### config.mk
export PLATFORM = asap7
export DESIGN_NAME = button_event
export DESIGN_NICKNAME = d
export VERILOG_FILES = /design/src/rtl/button_event.sv
export SDC_FILE = /design/constraint.sdc
export NUM_CORES = 1
export LEC_CHECK = 0
export BUFFER_PORTS_ARGS = -buffer_cell BUFx2_ASAP7_75t_R
export CORE_ASPECT_RATIO = 0.75
export CORE_MARGIN = 3
export CORE_UTILIZATION = 31
export CORNER = TC
export CTS_CLUSTER_SIZE = 25
export DETAILED_ROUTE_END_ITERATION = 16
export SYNTH_ARGS = -nofsm -noshare
export SYNTH_HDL_FRONTEND = slang
export SYNTH_SLANG_ARGS = --single-unit
### constraint.sdc
# times in ps, capacitances in fF
create_clock -name clk -period 740 [get_ports clk]
set_input_delay 37 -clock clk [delete_from_list [all_inputs] [get_ports clk]]
set_output_delay 37 -clock clk [all_outputs]
set_load 5 [all_outputs]
### src/rtl/button_event.sv
// -----------------------------------------------------------------------------
// button_event
//
// Turns the debounced button level into single-cycle event strobes:
// press, release, long-press and auto-repeat while held. Also keeps a
// wrapping 8-bit count of presses. All outputs are registered.
//
// Parameters:
//   LONG_PRESS_CYCLES : high samples (counting the press sample) before the
//                       long-press strobe. Must be >= 2.
//   REPEAT_CYCLES     : period of the repeat strobe once held; 0 disables it.
//   CNT_WIDTH         : hold/repeat counter width; must hold both counts.
//
// Ports:
//   clk               : system clock
//   rst_n             : synchronous active-low reset
//   data_debounced    : debounced button level, 1 = pressed
//   pressed           : 1 while the button is considered down
//   press_pulse       : one-cycle strobe on a new press
//   release_pulse     : one-cycle strobe on release
//   long_press_pulse  : one-cycle strobe when the hold reaches the long count
//   repeat_pulse      : one-cycle strobe every REPEAT_CYCLES while held
//   press_count       : number of presses, wraps 255 -> 0
// -----------------------------------------------------------------------------
module button_event #(
  parameter int unsigned LONG_PRESS_CYCLES = 50_000_000,
  parameter int unsigned REPEAT_CYCLES     = 10_000_000,
  parameter int unsigned CNT_WIDTH         = 26
) (
  input  logic       clk,
  input  logic       rst_n,
  input  logic       data_debounced,
  output logic       pressed,
  output logic       press_pulse,
  output logic       release_pulse,
  output logic       long_press_pulse,
  output logic       repeat_pulse,
  output logic [7:0] press_count
);

  localparam logic [CNT_WIDTH-1:0] LONG_C = CNT_WIDTH'(LONG_PRESS_CYCLES);
  localparam logic [CNT_WIDTH-1:0] REP_C  = CNT_WIDTH'(REPEAT_CYCLES);
  localparam logic [CNT_WIDTH-1:0] ONE_C  = CNT_WIDTH'(1);
  localparam logic [CNT_WIDTH-1:0] MAX_C  = '1;

  typedef enum logic [1:0] {
    ST_IDLE,
    ST_PRESSED,
    ST_HELD
  } state_e;

  state_e               state_q;
  logic [CNT_WIDTH-1:0] hcnt_q;
  logic [CNT_WIDTH-1:0] rcnt_q;
  logic [CNT_WIDTH-1:0] hcnt_d;
  logic [CNT_WIDTH-1:0] rcnt_d;
  logic [7:0]           press_count_q;
  logic [7:0]           press_count_d;
  logic                 pressed_q;
  logic                 press_pulse_q;
  logic                 release_pulse_q;
  logic                 long_press_pulse_q;
  logic                 repeat_pulse_q;

  // Hold counter saturates instead of wrapping during very long holds.
  assign hcnt_d        = (hcnt_q == MAX_C) ? hcnt_q : hcnt_q + ONE_C;
  assign rcnt_d        = rcnt_q + ONE_C;
  assign press_count_d = press_count_q + 8'd1;

  // The state itself remembers whether the button is down, so there is no
  // separate edge-detect register: a release and the following press are
  // distinct samples and can never be merged.
  always_ff @(posedge clk) begin
    if (!rst_n) begin
      state_q            <= ST_IDLE;
      hcnt_q             <= '0;
      rcnt_q             <= '0;
      press_count_q      <= 8'd0;
      pressed_q          <= 1'b0;
      press_pulse_q      <= 1'b0;
      release_pulse_q    <= 1'b0;
      long_press_pulse_q <= 1'b0;
      repeat_pulse_q     <= 1'b0;
    end else begin
      // Strobes are high for one cycle only unless re-asserted below.
      press_pulse_q      <= 1'b0;
      release_pulse_q    <= 1'b0;
      long_press_pulse_q <= 1'b0;
      repeat_pulse_q     <= 1'b0;

      case (state_q)
        ST_IDLE: begin
          if (data_debounced) begin
            state_q       <= ST_PRESSED;
            pressed_q     <= 1'b1;
            press_pulse_q <= 1'b1;
            hcnt_q        <= ONE_C;
            press_count_q <= press_count_d;
          end
        end

        ST_PRESSED: begin
          if (!data_debounced) begin
            state_q         <= ST_IDLE;
            pressed_q       <= 1'b0;
            release_pulse_q <= 1'b1;
            hcnt_q          <= '0;
          end else begin
            hcnt_q <= hcnt_d;
            // hcnt counts the press sample as 1, so this fires on the
            // LONG_PRESS_CYCLES-th consecutive high sample.
            if (hcnt_d == LONG_C) begin
              state_q            <= ST_HELD;
              long_press_pulse_q <= 1'b1;
              rcnt_q             <= '0;
            end
          end
        end

        ST_HELD: begin
          if (!data_debounced) begin
            state_q         <= ST_IDLE;
            pressed_q       <= 1'b0;
            release_pulse_q <= 1'b1;
            hcnt_q          <= '0;
            rcnt_q          <= '0;
          end else begin
            hcnt_q <= hcnt_d;
            if (REPEAT_CYCLES != 0) begin
              if (rcnt_d == REP_C) begin
                repeat_pulse_q <= 1'b1;
                rcnt_q         <= '0;
              end else begin
                rcnt_q <= rcnt_d;
              end
            end
          end
        end

        default: begin
          state_q   <= ST_IDLE;
          pressed_q <= 1'b0;
          hcnt_q    <= '0;
          rcnt_q    <= '0;
        end
      endcase
    end
  end

  assign pressed          = pressed_q;
  assign press_pulse      = press_pulse_q;
  assign release_pulse    = release_pulse_q;
  assign long_press_pulse = long_press_pulse_q;
  assign repeat_pulse     = repeat_pulse_q;
  assign press_count      = press_count_q;

endmodule

==> key figures, run 1 <==
Status
  • Status: finished clean

Logic synthesis
  • Count leader, synth: DFFHQNx1
  • Ys flop type: DFFHQNx1
  • YS warnings: 1
  • Syn Inst Count: 506
  • Post-synthesis sequential area ratio: 31.9%
  • Avg Cell Area, Syn: 0.121 µm²
  • Synth top area share: 31.9%
  • Top cell type by total area after synthesis: DFFHQNx1
  • Syn nets: 509
  • Dominant cells by area after synthesis: DFFHQNx1, OA21x2, AO21x1, AND2x2, INVx1
  • Asr flop ratio synth: 0%
  • Synthesized cell area: 61.2 µm²
  • Synth top cells by count: DFFHQNx1, INVx1, OA21x2
  • Yosys reg bits: 67
  • Unique masters post-synth: 34

Setup path
  • CP Launch Type: flip-flop
  • Reg-to-reg startpoint: hcnt_q[1]
  • Crit Reg-Reg Endpoint: rcnt_q[23]
  • Worst Path Max Fanout: 14
  • Cell count of the worst reg-to-reg path: 8
  • Critical Path AT: 574 ps
  • Crit-path slowest cell: OR5x1
  • Buf/Inv on CP: 0
  • Crit-path cells: OR5x1, OR4x2, OR3x2, OA21x2, OR5x1, OA31x2, OA21x2, OA21x2
  • Crit. End Element: flip-flop
  • Worst path top cell family by delay: simple AND/OR/NAND/NOR gates
  • Worst EP required: 801 ps
  • R2R Setup Slk: 227 ps
  • CP max stage delay: 90 ps
  • Critical path origin: hcnt_q[1]
  • Critical path class: reg2reg
  • Most frequent CP cell: OA21x2

Power and ir drop
  • Tot Pwr: 0.227 mW
  • Lkg Pwr: 61.1 nW
  • Pwr/cell area: 3500 mW/mm²
  • Maximum vdd drop: 0.00175 V

Drt
  • Post-route ant nets: 0
  • DR vias: 4,485
  • DR DRC count: 0
  • Vias per cell: 7.53
  • Avg WL per Cell: 2.09 µm
  • Initial drt markers: 161
  • Routed WL: 1.25 mm
  • DR pass1 iterations: 3

Timing
  • Worst Tran Pin Value: 180 ps
  • Fmax: 1.95 GHz
  • Hold Fails Final Rpt: 0
  • PnR worst setup slack: 227 ps
  • Relative slew slack: 43.8%
  • Final worst-path cycle share: 69.3%
  • Post-Route Skew: 4.68 ps
  • Final setup fails: 0
  • RSZ-0062 raised after global routing: false
  • Min cycle time layout: 513 ps
  • Final Max Slew Viols: 0
  • Setup tns final: 0 ps

Clock network
  • Clock Tree Root: BUFx4
  • CTS tree: done
  • Postcts setup bufs: 0
  • Worst-Skew Late Latency: 65 ps
  • Clock Pin Slew Worst Setup and Hold Paths: 22 ps
  • Total clock buffers created by CTS: 9
  • Clk buf depth: 2
  • Hold_buf cts: 0
  • Clock sink count: 67
  • H-tree depth: 3
  • Post-CTS Resized: 0

Global route
  • Global-route wire length before repair: 1.99 mm
  • Largest net degree at the start of global routing: 45
  • Vias in the first global route: 4,033
  • Global Route Usage Sum: 3.79%
  • Grt total ovfl: 0

Flow run
  • MaxCap Viol Count: 0

Placement
  • Port bufs: 15
  • Routability cong.: 0.536
  • Detailed Place HPWL: 859 µm
  • Placement Setup Slack: 237 ps

Die
  • Initial Util: 31.8%
  • Num rows: 44
  • DIE HEIGHT: 18.2 µm
  • I/O pin count: 16
  • Core area: 192 µm²
  • Die area: 404 µm²
  • Die W: 22.2 µm

Final layout
  • Final core utilization: 33.7%
  • Nets: 506
  • Ant. Diodes: 0
  • P&R area growth vs syn: 6.07%
  • Share of cells above drive strength 1: 29.9%

Hold path
  • Hold EP: state_q[0]
  • Hold Path Origin: data_debounced
  • HP Class: in2reg
  • WHS Path Cells: 2
-- per-stage QoR --
stage                     hold slack [ps]  instance area (µm²)  std cells
after floorplan                      63.8                 61.2        506
after global placement               67.5                 62.5        580
after detailed placement             69.1                 62.5        580
after CTS                            19.9                 64.9        596
after global routing                 20.3                 64.9        596
final                                23.1                 64.9        596
-- cell usage in the layout (no fill, tap or decap), types with 5 or more instances in the layout --
master,instances
AOI21x1,9
OR4x1,20
BUFx2,15
AO21x1,48
XNOR2x2,5
AND5x1,5
AND4x1,5
AO32x1,10
OAI21x1,20
OR2x2,16
AND2x2,30
OR3x1,25
OA21x2,50
OR5x1,8
INVx1,55
NAND2x1,20
DFFHQNx1,67
AND3x1,23
NOR2x1,20
NOR3x1,10
BUFx4,9
-- logic make-up after synthesis --
group,share of synthesized area [%]
and+or+nand+nor,29.9
adders and majority gates,0.214
buffers and inverters,7.86
AOI/OAI and AO/OA,27.4
DFF,31.9
xor gates and xnor gates,2.64
-- worst reg2reg max path, stage by stage (launching register included) --
cell	delay, ps
DFFHQNx1	74
OR5x1	91
OR4x2	75
OR3x2	68
OA21x2	35
OR5x1	59
OA31x2	52
OA21x2	34
OA21x2	24
-- sequential cells by signal, indices dropped and copies added, names as in the netlist --
name	cells
repeat_pulse	1
state_q	2
press_count	8
long_press_pulse	1
rcnt_q	26
hcnt_q	26
pressed	1
release_pulse	1
press_pulse	1
-- where the power goes --
part	total [mW]	internal (mW)	leakage [nW]	switching (mW)
combinational	0.0135	0.00521	43.0	0.00826
clock	0.105	0.0640	3.36	0.0414
sequential	0.108	0.107	14.7	0.000811
-- per-layer routing --
layer | track usage, % | wire length, µm
M2 | 9.67 | 563
M7 | 0 | 0
M3 | 6.77 | 559
M5 | 1.30 | 29
M6 | 0 | 0
M4 | 0.618 | 95
-- final cells by class --
type | instances | area [µm²]
clock buffers | 16 | 2.46
well taps | 88 | 2.57
inverters | 55 | 2.41
repair buffers | 15 | 1.09
flip-flops and latches | 67 | 19.5
multi-input cells | 355 | 36.9
fillers | 875 | 128
-- how the worst max path moves through the flow --
stage / endpoint / slack (ps) / cells past startpoint
2_1_floorplan: rcnt_q[10] / 298 / 10
3_3_place_gp: rcnt_q[6] / 242 / 8
3_5_place_dp: rcnt_q[23] / 237 / 8
4_1_cts: rcnt_q[23] / 232 / 8
5_1_grt: rcnt_q[23] / 219 / 8
6_report: rcnt_q[23] / 227 / 8
Power figures use the tool's default switching activity.
==> run 2, diff against run 1 <==
Settings changed: ABC_AREA set to 1.
Clock period 740 ps to 510 ps, I/O delays scaled along.
==> run 2 against run 1 <==
Via count is 8.5% higher. Fmax is 11% higher. Synthesized cell count is 22% higher. Wire length is 13% higher. Flip-flop and latch count stayed put. Combinational power is 36% higher. Design area is 17% higher. Largest power group unchanged. Non-clock buffer count is 6 higher. Clock power is 19% higher.
==> key figures, run 2 <==
Flow run
  • MaxCap Viol Count: 0

Hold path
  • Hold EP: hcnt_q[7]
  • HP Class: in2reg
  • Hold Path Origin: data_debounced
  • WHS Path Cells: 3

Power and ir drop
  • Sequential power share: 52.2%
  • Comb pwr share: 6.1%
  • Lkg Pwr: 68.7 nW
  • Maximum vdd drop: 0.00130 V
  • Sw Share: 27.0%
  • Pwr/cell area: 3960 mW/mm²
  • Clock share of power: 41.7%
  • Psw: 0.0814 mW
  • Pint: 0.220 mW
  • Tot Pwr: 0.301 mW

Setup path
  • Crit. End Element: flip-flop
  • Worst path top cell family by delay: simple AND/OR/NAND/NOR gates
  • Crit Reg-Reg Endpoint: rcnt_q[3]
  • Crit-path cells: NOR2x2, NAND2x2, NOR2x2, NAND2x2, NOR2x2, BUFx3, AOI21x1, NOR2x1, NAND2x1, NOR3x1, AOI21x1, BUFx6f, NAND2x1, AOI21x1
  • Cell count of the worst reg-to-reg path: 14
  • CP Launch Type: flip-flop
  • Worst Path Max Fanout: 26
  • Reg-to-reg startpoint: hcnt_q[0]
  • Worst EP required: 561 ps
  • CP max stage delay: 72 ps
  • Buf/Inv on CP: 2
  • R2R Setup Slk: 49 ps
  • Critical Path AT: 513 ps
  • Crit-path slowest cell: DFFHQNx1
  • Critical path class: reg2reg

Placement
  • Port bufs: 15
  • Detailed Place HPWL: 1.06 mm
  • Routability cong.: 0.554
  • Placed insts: 713
  • Placement Setup Slack: 57.2 ps
  • Placed Area: 73.9 µm²

Logic synthesis
  • Synthesized cell area: 71.1 µm²
  • Main combinational cell family by area after synthesis: simple AND/OR/NAND/NOR gates
  • Dominant cells by area after synthesis: DFFHQNx1, NOR2x1, NAND2x1, AOI21x1, XOR2x2
  • Unique masters post-synth: 28
  • Syn Inst Count: 616
  • Avg Cell Area, Syn: 0.115 µm²
  • Synth top area share: 27.5%
  • YS warnings: 1
  • Post-synthesis compound-gate area fraction: 18.1%
  • Count leader, synth: NOR2x1
  • Syn nets: 619
  • Simple-Gate Fraction of Synth Area: 41.6%
  • Synth top cells by count: NOR2x1, NAND2x1, INVx1
  • Asr flop ratio synth: 0%
  • Yosys reg bits: 67
  • Top cell type by total area after synthesis: DFFHQNx1
  • Post-synthesis sequential area ratio: 27.5%
  • Ys flop type: DFFHQNx1
  • Xor and xnor fraction of the mapped netlist area: 5.64%
  • Adder-cell share of the synthesized area: 0%

Drt
  • Post-route ant nets: 0
  • Routed WL: 1.41 mm
  • Initial drt markers: 113
  • Avg WL per Cell: 1.93 µm
  • DR vias: 4,866
  • DR pass1 iterations: 4
  • Vias per cell: 6.67
  • DR DRC count: 0

Final layout
  • Post-Layout Inst Area: 76.1 µm²
  • P&R area growth vs syn: 7.08%
  • Commonest non-fill, non-tap cells in the layout: NOR2x1, NAND2x1, INVx1
  • Final core utilization: 34.4%
  • Nets: 633
  • Final non-filler cell total: 729
  • Ant. Diodes: 0
  • Commonest non-fill, non-tap cell in the layout: NOR2x1
  • Share of cells above drive strength 1: 21.3%

Timing
  • RSZ-0062 raised after global routing: false
  • Hold_ws: 9.22 ps
  • Fmax: 2.17 GHz
  • Final setup fails: 0
  • Setup tns final: 0 ps
  • Final worst-path cycle share: 90.4%
  • Post-Route Skew: 5.68 ps
  • Worst Tran Pin Value: 167 ps
  • PnR worst setup slack: 48.7 ps
  • Hold Fails Final Rpt: 0
  • Min cycle time layout: 461 ps
  • Relative slew slack: 47.8%
  • Final Max Slew Viols: 0

Global route
  • Grt total ovfl: 0
  • Vias in the first global route: 4,271
  • Global-route wire length before repair: 2.21 mm
  • Global Route Usage Sum: 3.78%
  • Largest net degree at the start of global routing: 33

Clock network
  • CTS tree: done
  • Clock Tree Root: BUFx4
  • Hold_buf cts: 0
  • Total clock buffers created by CTS: 9
  • Clk buf depth: 2
  • Clock sink count: 67
  • Clock Pin Slew Worst Setup and Hold Paths: 25 ps
  • Worst-Skew Late Latency: 66 ps
  • H-tree depth: 3
  • Postcts setup bufs: 0
  • Post-CTS Resized: 0

Die
  • DIE HEIGHT: 19.1 µm
  • Initial Util: 32.1%
  • I/O pin count: 16
  • Core area: 221 µm²
  • Num rows: 47
  • Die area: 449 µm²
  • Die W: 23.5 µm

Status
  • Status: finished clean
-- run 2: power by group through the flow --
stage / clock network [mW] / logic (mW) / registers (mW)
after global routing: 0.133 / 0.0195 / 0.157
after floorplan: 0 / 0.0153 / 0.164
after detailed placement: 0 / 0.0185 / 0.164
final: 0.125 / 0.0184 / 0.157
after global placement: 0 / 0.0186 / 0.164
after CTS: 0.128 / 0.0185 / 0.157
-- run 2: tightest hold or removal path, cell delays in order --
cell     delay [ps]
BUFx2            28
OR3x1            24
AOI21x1          10
-- run 2: cell families after synthesis --
group | count (synthesis)
compound gates | 112
xor+xnor | 25
buf+inv | 99
flops | 67
simple gates | 313
-- run 2: layer usage --
metal	wire length [µm]	up-vias	share of wire, %	global-route usage (%)
M6	0	0	0	0
M7	0	-	0	0
M1	-	1998	-	-
M4	118	15	8.4	1.66
M3	572	179	41	6.24
M5	19	0	1.4	0.755
M2	697	2674	50	9.81
-- run 2: worst max-delay path by stage --
stage	startpoint	endpoint	slack (ps)	cells after the start
after global placement	hcnt_q[0]	rcnt_q[5]	57	14
after global routing	hcnt_q[0]	rcnt_q[8]	32	14
final	hcnt_q[0]	rcnt_q[3]	49	14
after detailed placement	hcnt_q[0]	rcnt_q[3]	57	14
after CTS	hcnt_q[0]	rcnt_q[3]	54	14
after floorplan	hcnt_q[18]	rcnt_q[5]	77	14
-- run 2: cell type report --
cell class,count,area [µm²]
inverter,81,3.57
timing repair buffer,21,1.68
clock inverter,5,0.714
fill,1067,145
clock buffer,11,1.43
sequential,67,19.5
tap,94,2.74
multi-input combinational,450,46.4
==> run 3, diff against run 2 <==
Settings changed: RECOVER_POWER set to 100.
==> run 3 against run 2 <==
Design area hardly changed. Largest cell class unchanged. Critical path depth stayed put. Critical path type unchanged. First-iteration DRC count is 2.7% lower. Worst hold slack better by 0.22 ps. Clock skew hardly changed. Non-clock buffer count stayed put.
==> key figures, run 3 (synthesis results as in run 2) <==
Status
  • Status: finished clean

Die
  • DIE HEIGHT: 19.1 µm
  • Core area: 221 µm²
  • Die W: 23.5 µm
  • Initial Util: 32.1%
  • Num rows: 47
  • I/O pin count: 16
  • Die area: 449 µm²

Global route
  • Most Used Layer, Global Route: M2
  • Grt total ovfl: 0
  • Global Route Usage Sum: 3.78%
  • M4 Resource Use GR: 1.66%
  • M3 global-route usage: 6.24%
  • GR Util M2: 9.81%
  • Largest net degree at the start of global routing: 33
  • Global-route wire length before repair: 2.21 mm
  • Vias in the first global route: 4,271

Timing
  • Final Max Slew Viols: 0
  • Hold Fails Final Rpt: 0
  • Worst Tran Pin Value: 167 ps
  • Hold_ws: 9.44 ps
  • Min cycle time layout: 473 ps
  • Fmax: 2.11 GHz
  • Final worst-path cycle share: 92.7%
  • Final setup fails: 0
  • Setup tns final: 0 ps
  • PnR worst setup slack: 37.0 ps
  • RSZ-0062 raised after global routing: false
  • Relative slew slack: 47.7%
  • Post-Route Skew: 5.64 ps

Placement
  • Routability cong.: 0.554
  • Placement Setup Slack: 57.2 ps
  • Detailed Place HPWL: 1.06 mm
  • Port bufs: 15

Final layout
  • Commonest non-fill, non-tap cells in the layout: NOR2x1, NAND2x1, INVx1
  • P&R area growth vs syn: 7.00%
  • Share of cells above drive strength 1: 21.1%
  • Final core utilization: 34.4%
  • Ant. Diodes: 0
  • Commonest non-fill, non-tap cell in the layout: NOR2x1
  • Nets: 633

Setup path
  • CP Launch Type: flip-flop
  • Critical Path AT: 524 ps
  • Worst EP required: 561 ps
  • Critical path class: reg2reg
  • Worst Path Max Fanout: 26
  • Crit. End Element: flip-flop

Power and ir drop
  • Pwr/cell area: 3960 mW/mm²
  • Lkg Pwr: 68.7 nW
  • Maximum vdd drop: 0.00131 V
  • Tot Pwr: 0.301 mW

Clock network
  • Clock Pin Slew Worst Setup and Hold Paths: 25 ps
  • Clock Tree Root: BUFx4
  • Clk buf depth: 2
  • Clock sink count: 67
  • Postcts setup bufs: 0
  • CTS tree: done
  • Total clock buffers created by CTS: 9
  • Hold_buf cts: 0
  • Worst-Skew Late Latency: 66 ps
  • Post-CTS Resized: 0
  • H-tree depth: 3

Drt
  • Post-route ant nets: 0
  • DR DRC count: 0
  • Initial drt markers: 110
  • DR vias: 4,849
  • DR pass1 iterations: 4
  • Avg WL per Cell: 1.92 µm
  • Vias per cell: 6.65
  • Routed WL: 1.40 mm

Flow run
  • MaxCap Viol Count: 0

Hold path
  • HP Class: in2reg
==> run 3: changes by cell type in the layout (fill, tap and decap cells not counted) <==
cell,delta
NOR2x1,+1
NOR2x2,-1
==> run 3: where the power goes <==
group	internal, mW	switching [mW]
clock network	0.0591	0.0664
logic	0.00450	0.0139
registers	0.156	0.00107
==> run 3: area by class of cell <==
class	instances	area, µm²
flip-flops and latches	67	19.5
inverters	81	3.57
clock inverters	5	0.714
repair buffers	21	1.68
fillers	1068	145
multi-input cells	450	46.4
well taps	94	2.74
clock buffers	11	1.43
==> run 3: final timing paths <==
check | from | endpoint | slack [ps] | cells after the start
max reg2reg | hcnt_q[0] | rcnt_q[3] | 37 | 14
min reg2reg | press_count[3] | press_count[3] | 69 | 2
max | hcnt_q[0] | rcnt_q[3] | 37 | 14
min | data_debounced | hcnt_q[7] | 9 | 3
==> run 3: metrics by stage <==
| stage | area (µm²) | instances |
|---|---|---|
| after floorplan | 71.1 | 616 |
| after global placement | 73.9 | 713 |
| after detailed placement | 73.9 | 713 |
| after CTS | 76.1 | 729 |
| after global routing | 76.0 | 729 |
| final | 76.0 | 729 |
==> run 3: layer usage <==
metal | routed length (µm) | vias up
M1 | - | 1998
M2 | 691 | 2649
M3 | 569 | 187
M4 | 123 | 15
M5 | 19 | 0
M6 | 0 | 0
M7 | 0 | -
==> run 3: worst max-delay path, stage by stage, from the launching register on <==
cell and delay [ps]:
DFFHQNx1 69, NOR2x1 37, NAND2x2 34, NOR2x2 25, NAND2x2 33, NOR2x2 32, BUFx3 46, AOI21x1 23
NOR2x1 21, NAND2x1 19, NOR3x1 19, AOI21x1 16, BUFx6f 36, NAND2x1 17, AOI21x1 14
